`src/rtl/datapath_sequencer.sv`:
```
// Multi-cycle control sequencer for the 64-bit register-file/ALU/RAM datapath.
// Every control output is a flop loaded from the next state and the next latched instruction fields.
module datapath_sequencer #(
  parameter logic [4:0] FS_AND = 5'b00000,
  parameter logic [4:0] FS_ORR = 5'b00100,
  parameter logic [4:0] FS_ADD = 5'b01000,
  parameter logic [4:0] FS_SUB = 5'b01010
) (
  input  logic        clock,
  input  logic        reset_n,
  input  logic        start,
  input  logic [2:0]  op,
  input  logic [4:0]  rd,
  input  logic [4:0]  rn,
  input  logic [4:0]  rm,
  input  logic [11:0] imm,
  output logic        ready,
  output logic        done,
  output logic [4:0]  SA,
  output logic [4:0]  SB,
  output logic [4:0]  DA,
  output logic        w_reg,
  output logic [4:0]  FS,
  output logic        C0,
  output logic        B_Sel,
  output logic [63:0] k,
  output logic        EN_ALU,
  output logic        EN_B,
  output logic        EN_ADDR_ALU,
  output logic        ram_cs,
  output logic        ram_write_en,
  output logic        ram_read_en
);

  typedef enum logic [2:0] {IDLE, EXEC, LD_ADDR, LD_WB, ST, DONE} state_t;

  localparam logic [2:0] OP_SUB  = 3'd1;
  localparam logic [2:0] OP_AND  = 3'd2;
  localparam logic [2:0] OP_ORR  = 3'd3;
  localparam logic [2:0] OP_ADDI = 3'd4;
  localparam logic [2:0] OP_SUBI = 3'd5;
  localparam logic [2:0] OP_LDUR = 3'd6;
  localparam logic [2:0] OP_STUR = 3'd7;
  localparam logic [4:0] XZR     = 5'd31;

  state_t      state_q, state_d;
  logic [2:0]  op_q, op_d;
  logic [4:0]  rd_q, rd_d, rn_q, rn_d, rm_q, rm_d;
  logic [11:0] imm_q, imm_d;
  logic        accept;
  logic [63:0] offset_d;

  logic        ready_d, done_d, w_reg_d, c0_d, b_sel_d;
  logic [4:0]  sa_d, sb_d, da_d, fs_d;
  logic [63:0] k_d;
  logic        en_alu_d, en_b_d, en_addr_d, cs_d, we_d, re_d;

  assign accept   = start && ready;
  assign offset_d = {{55{imm_d[8]}}, imm_d[8:0]};

  always_ff @(posedge clock or negedge reset_n) begin
    if (!reset_n) begin
      state_q <= IDLE;
      op_q    <= '0;
      rd_q    <= '0;
      rn_q    <= '0;
      rm_q    <= '0;
      imm_q   <= '0;
    end else begin
      state_q <= state_d;
      op_q    <= op_d;
      rd_q    <= rd_d;
      rn_q    <= rn_d;
      rm_q    <= rm_d;
      imm_q   <= imm_d;
    end
  end

  always_comb begin
    state_d = state_q;
    op_d    = accept ? op  : op_q;
    rd_d    = accept ? rd  : rd_q;
    rn_d    = accept ? rn  : rn_q;
    rm_d    = accept ? rm  : rm_q;
    imm_d   = accept ? imm : imm_q;
    case (state_q)
      IDLE: begin
        if (accept) begin
          case (op)
            OP_LDUR: state_d = LD_ADDR;
            OP_STUR: state_d = ST;
            default: state_d = EXEC;
          endcase
        end
      end
      EXEC:    state_d = DONE;
      LD_ADDR: state_d = LD_WB;
      LD_WB:   state_d = DONE;
      ST:      state_d = DONE;
      DONE:    state_d = IDLE;
      default: state_d = IDLE;
    endcase
  end

  // Decoding the upcoming state lets the control word land in flops on the same edge as the state.
  always_comb begin
    ready_d   = 1'b0;
    done_d    = 1'b0;
    sa_d      = '0;
    sb_d      = '0;
    da_d      = '0;
    w_reg_d   = 1'b0;
    fs_d      = '0;
    c0_d      = 1'b0;
    b_sel_d   = 1'b0;
    k_d       = '0;
    en_alu_d  = 1'b0;
    en_b_d    = 1'b0;
    en_addr_d = 1'b0;
    cs_d      = 1'b0;
    we_d      = 1'b0;
    re_d      = 1'b0;
    case (state_d)
      IDLE: ready_d = 1'b1;
      EXEC: begin
        sa_d     = rn_d;
        da_d     = rd_d;
        en_alu_d = 1'b1;
        w_reg_d  = (rd_d != XZR);
        case (op_d)
          OP_SUB, OP_SUBI: begin
            fs_d = FS_SUB;
            c0_d = 1'b1;
          end
          OP_AND:  fs_d = FS_AND;
          OP_ORR:  fs_d = FS_ORR;
          default: fs_d = FS_ADD;
        endcase
        if (op_d == OP_ADDI || op_d == OP_SUBI) begin
          b_sel_d = 1'b1;
          k_d     = {52'd0, imm_d};
        end else begin
          sb_d = rm_d;
        end
      end
      LD_ADDR, LD_WB: begin
        sa_d      = rn_d;
        b_sel_d   = 1'b1;
        k_d       = offset_d;
        fs_d      = FS_ADD;
        en_addr_d = 1'b1;
        cs_d      = 1'b1;
        re_d      = 1'b1;
        if (state_d == LD_WB) begin
          da_d    = rd_d;
          w_reg_d = (rd_d != XZR);
        end
      end
      ST: begin
        sa_d      = rn_d;
        sb_d      = rd_d;
        b_sel_d   = 1'b1;
        k_d       = offset_d;
        fs_d      = FS_ADD;
        en_addr_d = 1'b1;
        en_b_d    = 1'b1;
        cs_d      = 1'b1;
        we_d      = 1'b1;
      end
      DONE: done_d = 1'b1;
      default: ;
    endcase
  end

  always_ff @(posedge clock or negedge reset_n) begin
    if (!reset_n) begin
      ready        <= 1'b1;
      done         <= 1'b0;
      SA           <= '0;
      SB           <= '0;
      DA           <= '0;
      w_reg        <= 1'b0;
      FS           <= '0;
      C0           <= 1'b0;
      B_Sel        <= 1'b0;
      k            <= '0;
      EN_ALU       <= 1'b0;
      EN_B         <= 1'b0;
      EN_ADDR_ALU  <= 1'b0;
      ram_cs       <= 1'b0;
      ram_write_en <= 1'b0;
      ram_read_en  <= 1'b0;
    end else begin
      ready        <= ready_d;
      done         <= done_d;
      SA           <= sa_d;
      SB           <= sb_d;
      DA           <= da_d;
      w_reg        <= w_reg_d;
      FS           <= fs_d;
      C0           <= c0_d;
      B_Sel        <= b_sel_d;
      k            <= k_d;
      EN_ALU       <= en_alu_d;
      EN_B         <= en_b_d;
      EN_ADDR_ALU  <= en_addr_d;
      ram_cs       <= cs_d;
      ram_write_en <= we_d;
      ram_read_en  <= re_d;
    end
  end

endmodule

```
`config.mk`:
```
export PLATFORM = ihp-sg13g2
export DESIGN_NAME = datapath_sequencer
export DESIGN_NICKNAME = d
export VERILOG_FILES = /design/src/rtl/datapath_sequencer.sv
export SDC_FILE = /design/constraint.sdc
export NUM_CORES = 1
export LEC_CHECK = 0
export ABC_AREA = 0
export BUFFER_PORTS_ARGS = -buffer_cell sg13g2_buf_4
export CAP_MARGIN = 20
export CORE_MARGIN = 24
export CORE_UTILIZATION = 52
export DETAILED_ROUTE_END_ITERATION = 10
export PLACE_DENSITY = 0.87
export SYNTH_ARGS = -nofsm -noshare
export SYNTH_HDL_FRONTEND = slang
export SYNTH_SLANG_ARGS = --single-unit
export TNS_END_PERCENT = 30
```
`constraint.sdc`:
```
create_clock -name clock -period 2.35 [get_ports clock]
set_input_delay 0.235 -clock clock [delete_from_list [all_inputs] [get_ports clock]]
set_output_delay 0.235 -clock clock [all_outputs]
set_load 0.02 [all_outputs]
```
`ihp-sg13g2_excerpts/config.mk`:
```
# Excerpt of ihp-sg13g2/config.mk
# A value set with ?= is a default, which the design's own settings replace.
export DONT_USE_CELLS += \
sg13g2_lgcp_1 \
sg13g2_sighold \
sg13g2_slgcp_1 \
sg13g2_dfrbp_2
export IO_PLACER_V ?= Metal2
export IO_PLACER_H ?= Metal3
export CORE_MARGIN ?= 17.5
export PLACE_DENSITY ?= 0.65
export MIN_ROUTING_LAYER    ?= Metal2
export MAX_ROUTING_LAYER    ?= Metal5
```
`ihp-sg13g2_excerpts/tech.lef`:
```
# Excerpt of ihp-sg13g2/lef/sg13g2_tech.lef
LAYER Metal1
  TYPE ROUTING ;
  DIRECTION HORIZONTAL ;
  PITCH 0.42 ;
  WIDTH 0.16 ;
END Metal1
LAYER Metal2
  TYPE ROUTING ;
  DIRECTION VERTICAL ;
  PITCH 0.48 ;
  WIDTH 0.20 ;
END Metal2
LAYER Metal3
  TYPE ROUTING ;
  DIRECTION HORIZONTAL ;
  PITCH 0.42 ;
  WIDTH 0.20 ;
END Metal3
LAYER Metal4
  TYPE ROUTING ;
  DIRECTION VERTICAL ;
  PITCH 0.48 ;
  WIDTH 0.20 ;
END Metal4
LAYER Metal5
  TYPE ROUTING ;
  DIRECTION HORIZONTAL ;
  PITCH 0.42 ;
  WIDTH 0.20 ;
END Metal5
# Excerpt of ihp-sg13g2/lef/sg13g2_stdcell.lef
SITE CoreSite
  CLASS CORE ;
  SIZE 0.48 BY 3.78 ;
END CoreSite
```
`ihp-sg13g2_excerpts/setRC.tcl`:
```
# Excerpt of ihp-sg13g2/setRC.tcl
# kohm/um and pF/um, for estimates until the routed wires are extracted.
set_layer_rc -layer Metal2 -resistance 2.53519E-03 -capacitance 1.69121E-04
set_layer_rc -layer Metal3 -resistance 1.54329E-03 -capacitance 1.82832E-04
set_layer_rc -layer Metal4 -resistance 6.31424E-04 -capacitance 1.66454E-04
set_layer_rc -layer Metal5 -resistance 6.84051E-04 -capacitance 8.57431E-05
set_wire_rc -signal -resistance 2.07259E-03 -capacitance 1.73072E-04
set_wire_rc -clock -resistance 2.48603E-03 -capacitance 1.44812E-04
```
`ihp-sg13g2_excerpts/cells.lib`:
```
/* Parts of the Liberty data used for synthesis and timing (excerpt, values as in the source). It
   holds, for a selection of cell families, the type with the most total area after synthesis of the
   first run. Some cells of the worst setup path after layout of the first run are included. Delay
   tables are given for some arcs of that path. Other cells, attributes and tables are omitted. */
/* ihp-sg13g2/lib/sg13g2_stdcell_typ_1p20V_25C.lib */
library (sg13g2_stdcell_typ_1p20V_25C) {
  delay_model : table_lookup;
  capacitive_load_unit (1,pf);
  leakage_power_unit : "1pW";
  time_unit : "1ns";
  voltage_unit : "1V";
  nom_temperature : 25;
  nom_voltage : 1.2;
  operating_conditions (sg13g2_stdcell_typ_1p20V_25C) {
    process : 1;
    temperature : 25;
    voltage : 1.2;
  }
  lu_table_template (TIMING_DELAY_7x7ds1) {
    variable_1 : input_net_transition;
    variable_2 : total_output_net_capacitance;
  }
  cell (sg13g2_and2_1) {
    area : 9.072;
    cell_leakage_power : 137.61;
    pin (X) {
      direction : "output";
      function : "(A*B)";
      max_capacitance : 0.3;
    }
    pin (A) {
      direction : "input";
      capacitance : 0.00254256;
      rise_capacitance : 0.00254437;
      fall_capacitance : 0.00254074;
    }
    pin (B) {
      direction : "input";
      capacitance : 0.00253612;
      rise_capacitance : 0.0025895;
      fall_capacitance : 0.00248274;
    }
  }
  cell (sg13g2_buf_1) {
    area : 7.2576;
    cell_leakage_power : 110.317;
    pin (X) {
      direction : "output";
      function : "A";
      max_capacitance : 0.3;
      timing () {
        related_pin : "A";
        timing_sense : positive_unate;
        timing_type : combinational;
        cell_rise (TIMING_DELAY_7x7ds1) {
          index_1 ("0.0186, 0.0966, 0.174, 0.3294, 0.6408, 1.263, 2.5074");
          index_2 ("0.001, 0.0234, 0.039, 0.0648, 0.108, 0.18, 0.3");
          values ( \
            "0.0497009, 0.115315, 0.158891, 0.230819, 0.350969, 0.551218, 0.884669", \
            "0.0829743, 0.149228, 0.192875, 0.26469, 0.385024, 0.585176, 0.91895", \
            "0.103788, 0.170779, 0.214343, 0.286279, 0.406452, 0.606907, 0.940268", \
            "0.132908, 0.202704, 0.246186, 0.317797, 0.437829, 0.63809, 0.971759", \
            "0.172056, 0.249008, 0.292117, 0.363637, 0.483223, 0.683356, 1.01661", \
            "0.224761, 0.315172, 0.358203, 0.429152, 0.5489, 0.747993, 1.08054", \
            "0.295565, 0.406667, 0.45348, 0.525325, 0.64542, 0.845755, 1.1786" \
          );
        }
      }
    }
    pin (A) {
      direction : "input";
      capacitance : 0.00226339;
      rise_capacitance : 0.00229273;
      fall_capacitance : 0.00223405;
    }
  }
  cell (sg13g2_buf_4) {
    area : 14.5152;
    pin (X) {
      direction : "output";
      function : "A";
      max_capacitance : 1.2;
      timing () {
        related_pin : "A";
        timing_sense : positive_unate;
        timing_type : combinational;
        cell_rise (TIMING_DELAY_7x7ds1) {
          index_1 ("0.0186, 0.0966, 0.174, 0.3294, 0.6408, 1.263, 2.5074");
          index_2 ("0.001, 0.0936, 0.156, 0.2592, 0.432, 0.72, 1.2");
          values ( \
            "0.0708627, 0.146472, 0.190494, 0.262318, 0.382614, 0.582578, 0.915767", \
            "0.112562, 0.189354, 0.233147, 0.305124, 0.425221, 0.625319, 0.958699", \
            "0.142069, 0.221334, 0.264958, 0.336668, 0.456993, 0.657009, 0.989728", \
            "0.186016, 0.270647, 0.313167, 0.384914, 0.504516, 0.704125, 1.03711", \
            "0.250398, 0.343617, 0.387176, 0.458528, 0.576566, 0.774763, 1.10751", \
            "0.343592, 0.452729, 0.497676, 0.567669, 0.685707, 0.882699, 1.21466", \
            "0.476174, 0.609273, 0.659483, 0.731131, 0.84833, 1.04444, 1.3752" \
          );
        }
      }
    }
    pin (A) {
      direction : "input";
      capacitance : 0.00370215;
      rise_capacitance : 0.0038592;
      fall_capacitance : 0.00354511;
    }
  }
  cell (sg13g2_dfrbpq_1) {
    area : 48.9888;
    cell_leakage_power : 510.516;
    pin (Q) {
      direction : "output";
      function : "IQ";
      max_capacitance : 0.3;
      timing () {
        related_pin : "CLK";
        timing_sense : non_unate;
        timing_type : rising_edge;
        cell_rise (TIMING_DELAY_7x7ds1) {
          index_1 ("0.0186, 0.0966, 0.174, 0.3294, 0.6408, 1.263, 2.5074");
          index_2 ("0.001, 0.0234, 0.039, 0.0648, 0.108, 0.18, 0.3");
          values ( \
            "0.156312, 0.221556, 0.264872, 0.336742, 0.456284, 0.655461, 0.98727", \
            "0.193883, 0.259702, 0.303134, 0.374646, 0.494267, 0.693571, 1.02603", \
            "0.219552, 0.28525, 0.328671, 0.400172, 0.519756, 0.718981, 1.05283", \
            "0.258003, 0.323679, 0.367198, 0.438686, 0.558207, 0.75734, 1.0894", \
            "0.313349, 0.378983, 0.422406, 0.494019, 0.613563, 0.812697, 1.14462", \
            "0.389671, 0.455303, 0.498808, 0.570266, 0.689911, 0.889149, 1.22102", \
            "0.492522, 0.55849, 0.601935, 0.673454, 0.793027, 0.992345, 1.32417" \
          );
        }
      }
    }
    pin (CLK) {
      direction : "input";
      capacitance : 0.00276968;
      rise_capacitance : 0.00296935;
      fall_capacitance : 0.00253673;
    }
    pin (D) {
      direction : "input";
      capacitance : 0.00141962;
      rise_capacitance : 0.00140953;
      fall_capacitance : 0.00142972;
    }
    pin (RESET_B) {
      direction : "input";
      capacitance : 0.00508666;
      rise_capacitance : 0.00509659;
      fall_capacitance : 0.00507838;
    }
    ff (IQ,IQN) {
      clear : "RESET_B'";
      clocked_on : "CLK";
      next_state : "D";
    }
  }
  cell (sg13g2_mux2_1) {
    area : 18.144;
    cell_leakage_power : 246.339;
    pin (X) {
      direction : "output";
      function : "(!S*A0)+(S*A1)";
      max_capacitance : 0.3;
    }
    pin (A0) {
      direction : "input";
      capacitance : 0.00278055;
      rise_capacitance : 0.00282301;
      fall_capacitance : 0.00273808;
    }
    pin (A1) {
      direction : "input";
      capacitance : 0.00288461;
      rise_capacitance : 0.0029269;
      fall_capacitance : 0.00284232;
    }
    pin (S) {
      direction : "input";
      capacitance : 0.00505031;
      rise_capacitance : 0.00509659;
      fall_capacitance : 0.00500403;
    }
  }
  cell (sg13g2_nor2_1) {
    area : 7.2576;
    cell_leakage_power : 82.9235;
    pin (Y) {
      direction : "output";
      function : "!(A+B)";
      max_capacitance : 0.3;
    }
    pin (A) {
      direction : "input";
      capacitance : 0.00304068;
      rise_capacitance : 0.00301218;
      fall_capacitance : 0.00306918;
    }
    pin (B) {
      direction : "input";
      capacitance : 0.00291906;
      rise_capacitance : 0.00299277;
      fall_capacitance : 0.00284534;
    }
  }
}
```
== The excerpt's cells in the synthesized netlist of the first run ==
{| class="wikitable"
|+ Instances and area
! cell !! number !! area (µm²)
|-
| dfrbpq_1 || 68 || 3331.2
|-
| buf_1 || 57 || 413.7
|-
| mux2_1 || 20 || 362.9
|-
| and2_1 || 19 || 172.4
|-
| nor2_1 || 20 || 145.2
|-
| types not in the excerpt (21) || 59 || 707.2
|-
| all cells || 243 || 5132.5
|}

== Cell delays on the worst setup path of the routed design of the first run ==
Extracted parasitics: loads include the wires, and delays are computed at the effective capacitance, not at the whole load.

* Path type: register -> output
* Launch clock arrival: 0.3253 ns

{| class="wikitable"
|+ Arcs
! cell !! timing arc !! edge in and out !! wire delay to the input (ns) !! input transition (ns) !! load (pF) !! cell delay (ns)
|-
| dfrbpq_1 || CLK -> Q || rise -> rise || 0.0000 || 0.0311 || 0.0298 || 0.2453
|-
| buf_8 || A -> X || rise -> rise || 0.0002 || 0.1264 || 0.0421 || 0.1195
|-
| buf_8 || A -> X || rise -> rise || 0.0000 || 0.0375 || 0.0364 || 0.0789
|-
| buf_1 || A -> X || rise -> rise || 0.0001 || 0.0312 || 0.0365 || 0.1573
|-
| buf_1 || A -> X || rise -> rise || 0.0001 || 0.1541 || 0.0372 || 0.2036
|-
| buf_1 || A -> X || rise -> rise || 0.0002 || 0.1572 || 0.0335 || 0.1942
|-
| buf_1 || A -> X || rise -> rise || 0.0003 || 0.1425 || 0.0368 || 0.1992
|-
| buf_4 || A -> X || rise -> rise || 0.0002 || 0.1554 || 0.0268 || 0.1566
|}

* Arrival: 1.6820 ns
* Data required time: 2.1150 ns
* Path slack: 0.4330 ns

==> results of run 1 <==
==> power by group <==
| part | switching, W | total [W] | internal, W |
|---|---|---|---|
| Clock | 0.000314 | 0.000841 | 0.000527 |
| Combinational | 0.000325 | 0.000679 | 0.000353 |
| Sequential | 0.0000772 | 0.00208 | 0.00200 |
| Total | 0.000716 | 0.00360 | 0.00288 |
==> layer usage <==
layer	GRT usage, %	part of all wire (%)	vias to the layer above
Metal4	0	1.1	0
Metal5	0	0	-
Metal3	10.5	44	28
Metal2	19.0	55	873
Metal1	-	-	1032
==> cell usage after synthesis (all sizes together) (2+ instances only) <==
library cell / n
a22oi: 11
nand3: 2
a21oi: 4
o21ai: 2
a21o: 4
dfrbpq: 68
buf: 64
nand2b: 2
nand2: 6
mux2: 28
and2: 19
inv: 3
nor2: 21
nor3: 3
==> per-stage QoR <==
stage          setup WS [ps]  total power (W)  hold slack (ps)  instances  area [um^2]
2_1_floorplan           1360          0.00253              281        244         5140
3_3_place_gp             869          0.00274              293        330         6650
3_5_place_dp             774          0.00277              299        330         6650
4_1_cts                  411          0.00363             41.2        359         7110
5_1_grt                  276          0.00374             40.8        359         7110
6_report                 433          0.00360             57.2        359         7110
==> worst register-to-register path, stage by stage (launching register included) <==
cell and delay, ps:
dfrbpq_1 190, nor2b_2 120, buf_1 240, buf_1 230, mux2_2 220, a22oi_1 90, nor2_1 50
==> kinds of logic after synthesis <==
family                 count (synthesis)  synth area share [%]
AO/OA/AOI/OAI                         21                  4.48
other                                  1                 0.141
AND/OR/NAND/NOR                       58                  9.83
buffers and inverters                 67                  10.5
flip-flops                            68                  64.9
multiplexers                          28                  10.2
==> worst max-delay path by stage <==
stage / endpoint / cells past startpoint / slack (ps) / start
after CTS: k[36] / 7 / 410 / k[62]$_DFF_PN0_
after detailed placement: k[36] / 7 / 770 / k[62]$_DFF_PN0_
after global routing: k[36] / 7 / 280 / k[62]$_DFF_PN0_
after global placement: k[50] / 7 / 870 / k[62]$_DFF_PN0_
final: k[36] / 7 / 430 / k[62]$_DFF_PN0_
after floorplan: k[13] / 1 / 1360 / k[62]$_DFF_PN0_
==> cell type report <==
type | instances | area, um^2 | area share, %
Multi-Input combinational cell | 107 | 1260 | 17.7
Inverter | 3 | 16.3 | 0.230
Clock inverter | 12 | 65.3 | 0.919
Sequential cell | 68 | 3330 | 46.9
Timing Repair Buffer | 150 | 2030 | 28.6
Clock buffer | 17 | 392 | 5.51
Tie cell | 2 | 14.5 | 0.204
==> impl_metrics.tcl, run 1 <==
set metrics [dict create \
    postSynthCellCount 243 \
    hold_depth 2 \
    die_h_um 147 \
    slowest_stage "dfrbpq_1" \
    timing.rr.end "SB[4]$_DFF_PN0_" \
    setup_violations 0 \
    cts_root_buffer "buf_4" \
    power.density_nw_per_um2 506 \
    top_register "k" \
    ir_drop_v 0.00693 \
    final_cell_mix "126 x buf_4, 68 x dfrbpq_1, 22 x buf_1" \
    placementRows 25 \
    crit_top_cell "buf_1" \
    fin_crit_sh_pct 81.6 \
    path_clk_slew_ps 30 \
    metal4WireLength_um 127 \
    io_buffers 125 \
    taps 0 \
    die-area_um2 21700 \
    postCtsSetupBuffers 0 \
    synth-main-ff-cell "dfrbpq_1" \
    yosysTopAreaCell "dfrbpq_1" \
    drv_fanout 1 \
    crit_arrival_ps 1680 \
    slew_violations 0 \
    max_freq_mhz 522 \
    cap_violations 0 \
    cts_resized 0 \
    violations "max-fanout violations" \
    hp-class "input pin to flop" \
    core_region_area_um2 9340 \
    grt_max_degree 17 \
    ys_types 26 \
    status "finished with violations" \
    final_common_cell "buf_4" \
    drt_first_pass_iters 4 \
    start_util_pct 54.9 \
    groute.usage.overall_pct 7.14 \
    antenna_left 0 \
    drt_first_iter_violations 107 \
    critPathMaxFanout 8 \
    slew_headroom_pct 88.4 \
    cpLargestDelayFamily "buffers and inverters" \
    nFillCells 358 \
    gp_congestion 0.631 \
    wl_metal2_mm 6.08 \
    crit_type "flop to output port" \
    crit_chain "buf_8, buf_8, buf_1, buf_1, buf_1, buf_1, buf_4" \
    slowest_delay_ps 250 \
    diodes 0 \
    setup_tns_ps 0 \
    reg2reg_depth 6 \
    fin_crit_ps 1920 \
    netlist_area_um2 5130 \
    htreeDepth 4 \
    clk_latency_ps 330 \
    cts_tree "built" \
    drt_wl_total_mm 11.1 \
    io_pins 128 \
    yosysSeqAreaShare_pct 64.9 \
    syn_area_per_cell_um2 21.1 \
    r2r-start "ready$_DFF_PN1_" \
    cts_sinks 68 \
    hpwl_mm 9.16 \
    grt_pass1_wl_mm 16.1 \
    synthTopCellsByArea "dfrbpq_1 65%, buf_1 8.1%, mux2_1 7.1%, and2_1 3.4%, mux2_2 3.1%" \
    largest_reg_flops 13 \
    yosysTopAreaCellShare_pct 64.9 \
    fin_skew_ps 4.32 \
    cp.buffers_inverters 7 \
    p_leak_nw 216 \
    wire_per_inst_um 30.9 \
    metal3_length_mm 4.88 \
    area_growth_pct 38.5 \
    min_to "FS[1]$_DFF_PN0_" \
    ys_warn_count 1 \
    ff2ff_setup_slack_ps 1080 \
    viasPerCell 5.38 \
    biggestRegsByFlops "k x13, imm_q x12" \
    drc 0 \
    synth-seq-cells 68 \
    fin_util_pct 76.1 \
    cts_buffers 17 \
    holdBufCountCts 0 \
    grt_pass1_vias 2023 \
    final_nets 382 \
    grt_overflow 0 \
    crit_path_start_kind "flop" \
    hold_start "op[1]" \
    antenna_found_initial 0 \
    critPathCaptureType "output port" \
    drive_gt1_share_pct 44.0 \
    die_width_um 147 \
    hold_viol_final 0 \
    cts.path.max_buffers 2 \
    worst_slew_pin_slew_ps 291 \
    rsz0062_at_grt "false" \
    vias 1933 \
    crit_required_ps 2120 \
]
(Power assumes the default switching activity.)
==> run 2: changes to the inputs <==
--- a/config.mk
+++ b/config.mk
@@ -9,9 +9,9 @@
 export BUFFER_PORTS_ARGS = -buffer_cell sg13g2_buf_4
 export CAP_MARGIN = 20
 export CORE_MARGIN = 24
-export CORE_UTILIZATION = 52
+export CORE_UTILIZATION = 44
 export DETAILED_ROUTE_END_ITERATION = 10
-export PLACE_DENSITY = 0.87
+export PLACE_DENSITY = 0.78
 export SYNTH_ARGS = -nofsm -noshare
 export SYNTH_HDL_FRONTEND = slang
 export SYNTH_SLANG_ARGS = --single-unit
==> constraint.sdc (replaced) <==
create_clock -name clock -period 1.58 [get_ports clock]
set_input_delay 0.158 -clock clock [delete_from_list [all_inputs] [get_ports clock]]
set_output_delay 0.158 -clock clock [all_outputs]
set_load 0.02 [all_outputs]
==> run 2 against run 1 <==
The run still ends with max-fanout violations unresolved. Worst setup slack got worse by 240 ps. Hold slack got worse by 32 ps. Global-route usage fell by 0.75 points. Design area rose by 1.4%. Combinational power rose by 50%. Flip-flop and latch count did not move. Sequential power rose by 49%. Non-clock buffer count rose by 12. Clock skew fell by 1.2 ps. Register-to-register slack got worse by 600 ps. Total power rose by 49%. Die area rose by 12%. Critical path type unchanged. Largest cell class unchanged.
==> impl_metrics.tcl, run 2 (same netlist as run 1, synthesis figures left out) <==
set metrics [dict create \
    status "finished with violations" \
    violations "max-fanout violations" \
    path_clk_slew_ps 30 \
    final_common_cell "buf_4" \
    hpwl_mm 9.11 \
    worst_slew_pin_slew_ps 295 \
    groute.usage.overall_pct 6.39 \
    p_seq_share_pct 57.5 \
    max_freq_mhz 721 \
    min_to "SA[1]$_DFF_PN0_" \
    cts_tree "built" \
    crit_arrival_ps 1230 \
    postCtsSetupBuffers 0 \
    diodes 0 \
    io_pins 128 \
    multi_input_area_um2 1260 \
    grt_overflow 0 \
    power_w 0.00537 \
    viasPerCell 5.20 \
    antenna_left 0 \
    die_width_um 156 \
    setup_tns_ps 0 \
    top_register "k" \
    hp-class "input pin to flop" \
    p_sw_w 0.00107 \
    clk_latency_ps 330 \
    biggestRegsByFlops "k x13, imm_q x12" \
    nFillCells 507 \
    p_leak_nw 311 \
    ff2ff_setup_slack_ps 480 \
    timing.rr.end "k[11]$_DFF_PN0_" \
    largest_reg_flops 13 \
    ir_drop_v 0.0194 \
    vias 1928 \
    reg2reg_depth 5 \
    drv_fanout 1 \
    crit_top_cell "buf_1" \
    cts_root_buffer "buf_4" \
    slowest_delay_ps 230 \
    die-area_um2 24300 \
    wire_per_inst_um 30.0 \
    drive_gt1_share_pct 42.0 \
    taps 0 \
    clkPwrFrac_pct 23.6 \
    slowest_stage "dfrbpq_1" \
    die_h_um 156 \
    hold_depth 3 \
    drc 0 \
    htreeDepth 4 \
    critPathCaptureType "output port" \
    drt_first_iter_violations 91 \
    drt_wl_total_mm 11.1 \
    p_int_w 0.00429 \
    cp.buffers_inverters 4 \
    crit_path_start_kind "flop" \
    cts_buffers 17 \
    core_region_area_um2 11000 \
    crit_type "flop to output port" \
    cap_violations 0 \
    cts.path.max_buffers 2 \
    holdBufCountCts 2 \
    grt_pass1_wl_mm 16.1 \
    slew_violations 0 \
    final_nets 394 \
    comb_power_share_pct 18.9 \
    fin_crit_ps 1390 \
    drt_first_pass_iters 4 \
    cts_resized 0 \
    crit_chain "buf_2, buf_1, buf_1, buf_4" \
    final_cell_mix "126 x buf_4, 68 x dfrbpq_1, 31 x buf_1" \
    gp_congestion 0.638 \
    crit_required_ps 1420 \
    critPathMaxFanout 8 \
    hold_viol_final 0 \
    cpLargestDelayFamily "buffers and inverters" \
    fin_skew_ps 3.16 \
    start_util_pct 46.6 \
    grt_pass1_vias 2131 \
    io_buffers 125 \
    grt_max_degree 17 \
    setup_violations 0 \
    rsz0062_at_grt "false" \
    switching_share_pct 20.0 \
    antenna_found_initial 0 \
    slew_headroom_pct 88.2 \
    placementRows 27 \
    seq_area_um2 3330 \
    cts_sinks 68 \
    power.density_nw_per_um2 745 \
    area_growth_pct 40.4 \
    r2r-start "ready$_DFF_PN1_" \
    hold_start "rn[1]" \
    fin_crit_sh_pct 87.8 \
]
run 2: changes by cell type in the layout (fill, tap and decap cells not counted), sizes merged:
cell         delta
buf             +7
dlygate4sd3     +5
run 2: worst max path at each step:
stage | cells past startpoint | to | start
after detailed placement | 6 | k[11]$_DFF_PN0_ | start
after CTS | 4 | k[57] | k[62]$_DFF_PN0_
after global routing | 4 | k[57] | k[62]$_DFF_PN0_
final | 4 | k[30] | k[62]$_DFF_PN0_
after global placement | 6 | k[11]$_DFF_PN0_ | start
after floorplan | 1 | k[13] | k[62]$_DFF_PN0_
run 2: cell type report:
cell class	instances	area share, %
Tie cell	2	0.201
Clock buffer	17	5.44
Timing Repair Buffer	162	29.6
Clock inverter	12	0.906
Multi-Input combinational cell	107	17.4
Inverter	3	0.227
Sequential cell	68	46.2
run 2: metrics by stage:
stage,cells,utilization [%],area (um^2),worst slack (ps),hold slack [ps]
6_report,371,65.4,7210,193,25.1
5_1_grt,371,65.4,7210,79.0,1.01
4_1_cts,368,64.9,7160,173,6.90
3_5_place_dp,337,60.5,6670,375,292
3_3_place_gp,337,60.5,6670,432,292
2_1_floorplan,244,-,5140,669,214
run 2: per-layer routing:
metal	GRT usage [%]	wire length, um
Metal2	15.5	5740
Metal3	10.5	5330
Metal4	0	64
Metal5	0	0
run 2: power groups by stage:
stage | logic (W) | clock network, W | registers, W
6_report | 0.00102 | 0.00127 | 0.00309
5_1_grt | 0.00111 | 0.00136 | 0.00311
4_1_cts | 0.00102 | 0.00129 | 0.00309
3_5_place_dp | 0.00101 | 0 | 0.00311
3_3_place_gp | 0.000991 | 0 | 0.00310
2_1_floorplan | 0.000634 | 0 | 0.00313
run 2: worst register-to-register path, stage by stage, from the launching register on:
cell and delay (ps):
dfrbpq_1 190, nor2b_2 120, buf_1 220, buf_1 160
mux2_1 190, a21o_1 110
==> run 3: changes to the inputs <==
--- a/config.mk
+++ b/config.mk
@@ -9,9 +9,9 @@
 export BUFFER_PORTS_ARGS = -buffer_cell sg13g2_buf_4
 export CAP_MARGIN = 20
 export CORE_MARGIN = 24
-export CORE_UTILIZATION = 44
+export CORE_UTILIZATION = 48
 export DETAILED_ROUTE_END_ITERATION = 10
-export PLACE_DENSITY = 0.78
+export PLACE_DENSITY = 0.81
 export SYNTH_ARGS = -nofsm -noshare
 export SYNTH_HDL_FRONTEND = slang
 export SYNTH_SLANG_ARGS = --single-unit
==> constraint.sdc (replaced) <==
create_clock -name clock -period 1.3 [get_ports clock]
set_input_delay 0.13 -clock clock [delete_from_list [all_inputs] [get_ports clock]]
set_output_delay 0.13 -clock clock [all_outputs]
set_load 0.02 [all_outputs]
==> run 3 against run 2 <==
The run still ends with max-fanout violations unresolved. Largest cell class unchanged. Largest power group unchanged. Worst setup slack got worse by 77 ps. Critical path type unchanged. Flip-flop and latch count did not move. Highest routed layer is now Metal5. Via count rose by 7.5%. Hold slack got worse by 3.9 ps.
==> impl_metrics.tcl, run 3 (same netlist as run 1, synthesis figures left out) <==
set metrics [dict create \
    groute.usage.overall_pct 6.98 \
    grt_pass1_vias 2170 \
    hold_viol_final 0 \
    io_pins 128 \
    antenna_found_initial 0 \
    drt_wl_total_mm 11.8 \
    io_buffers 125 \
    hold_depth 2 \
    crit_required_ps 1170 \
    final_nets 415 \
    cts.path.max_buffers 2 \
    slew_headroom_pct 91.1 \
    p_seq_share_pct 56.8 \
    drc 0 \
    area_growth_pct 47.2 \
    metal3_usage_pct 12.1 \
    crit_path_start_kind "flop" \
    grt_overflow 0 \
    cp.buffers_inverters 5 \
    cap_violations 0 \
    slowest_delay_ps 220 \
    crit_type "flop to output port" \
    largest_reg_flops 13 \
    use_metal2_pct 16.3 \
    drive_gt1_share_pct 42.1 \
    final_common_cell "buf_4" \
    die-area_um2 22900 \
    top_register "k" \
    core_region_area_um2 10100 \
    placementRows 26 \
    clkPwrFrac_pct 23.5 \
    rsz0062_at_grt "false" \
    postCtsSetupBuffers 0 \
    p_sw_w 0.00132 \
    htreeDepth 4 \
    power.density_nw_per_um2 873 \
    setup_tns_ps 0 \
    cp-startpoint "k[62]$_DFF_PN0_" \
    vias 2072 \
    p_int_w 0.00527 \
    taps 0 \
    grtUsagemetal4_pct 0 \
    biggestRegsByFlops "k x13, imm_q x12" \
    slowest_stage "dfrbpq_2" \
    dp.cells 347 \
    ir_drop_v 0.00918 \
    final_cell_mix "128 x buf_4, 67 x dfrbpq_1, 32 x buf_1" \
    drv_fanout 1 \
    gp_congestion 0.638 \
    grt_pass1_wl_mm 17.4 \
    viasPerCell 5.29 \
    max_freq_mhz 844 \
    cpLargestDelayFamily "buffers and inverters" \
    fin_cells 392 \
    hold_start "rm[2]" \
    die_width_um 151 \
    cts_sinks 68 \
    setup_ws_ps 115 \
    r2r-start "ready$_DFF_PN1_" \
    grt_max_degree 17 \
    comb_power_share_pct 19.7 \
    slew_violations 0 \
    crit_arrival_ps 1050 \
    violations "max-fanout violations" \
    switching_share_pct 20.0 \
    fin_crit_ps 1180 \
    p_leak_nw 243 \
    fin_crit_sh_pct 91.1 \
    die_h_um 151 \
    place_ws_ps 116 \
    worst_slew_pin_slew_ps 223 \
    wire_per_inst_um 30.1 \
    hp-class "input pin to flop" \
    critPathMaxFanout 8 \
    antenna_left 0 \
    drt_first_pass_iters 5 \
    diodes 0 \
    hpwl_mm 9.31 \
    cts_tree "built" \
    grt_busiest_layer "Metal2" \
    nFillCells 405 \
    status "finished with violations" \
    crit_chain "buf_8, buf_2, buf_8, buf_4, buf_4" \
    cts_root_buffer "buf_4" \
    cts_buffers 17 \
    reg2reg_depth 4 \
    critPathCaptureType "output port" \
    clk_latency_ps 330 \
    path_clk_slew_ps 30 \
    cp_num_cells 5 \
    fin_skew_ps 6.19 \
    drt_first_iter_violations 124 \
    start_util_pct 50.6 \
    setup_violations 0 \
]
## run 3: final timing paths
| path | to | slack [ps] |
|---|---|---|
| max | k[29] | 120 |
| min | rm_q[2]$_DFF_PN0_ | 20 |
| max reg2reg | rn_q[2]$_DFF_PN0_ | 240 |
| min reg2reg | SA[3]$_DFF_PN0_ | 300 |
| max in group asynchronous | k[1]$_DFF_PN0_ | 410 |
| min in group asynchronous | rn_q[3]$_DFF_PN0_ | 370 |
## run 3: final cells by class
cell class,count,area [um^2],area share [%]
flip-flops and latches,68,3330,44.1
repair buffers,183,2470,32.8
multi-input cells,107,1260,16.6
clock buffers,17,392,5.19
clock inverters,12,65.3,0.865
inverters,3,16.3,0.216
tie cells,2,14.5,0.192
## run 3: per-stage QoR
stage	hold WS, ps	util, %	instance area, um^2	power [W]
6_report	21.2	74.5	7550	0.00659
3_5_place_dp	289	66.9	6790	0.00503
3_3_place_gp	289	66.8	6770	0.00500
2_1_floorplan	186	-	5140	0.00457
5_1_grt	3.73	74.5	7550	0.00688
4_1_cts	1.93	72.9	7400	0.00660
## run 3: repair_timing
| item | 4_1_cts | 5_1_grt |
|---|---|---|
| hold buffers | 8 | 9 |
| setup endpoints to repair | 23 | 16 |
| endpoints found under the hold margin | 10 | 9 |
| resized for setup | 6 | 3 |
## run 3: routing by layer
| metal | wire [um] | up-vias |
|---|---|---|
| Metal2 | 6030 | 944 |
| Metal4 | 104 | 2 |
| Metal1 | - | 1098 |
| Metal3 | 5660 | 28 |
| Metal5 | 3 | - |
## run 3: power groups by stage
| stage | Clock, W | Sequential (W) | Combinational (W) |
|---|---|---|---|
| floorplan | 0 | 0.00380 | 0.000771 |
| global placement | 0 | 0.00377 | 0.00123 |
| detailed placement | 0 | 0.00378 | 0.00126 |
| CTS | 0.00156 | 0.00375 | 0.00129 |
| global route | 0.00168 | 0.00379 | 0.00141 |
| finish | 0.00155 | 0.00375 | 0.00130 |
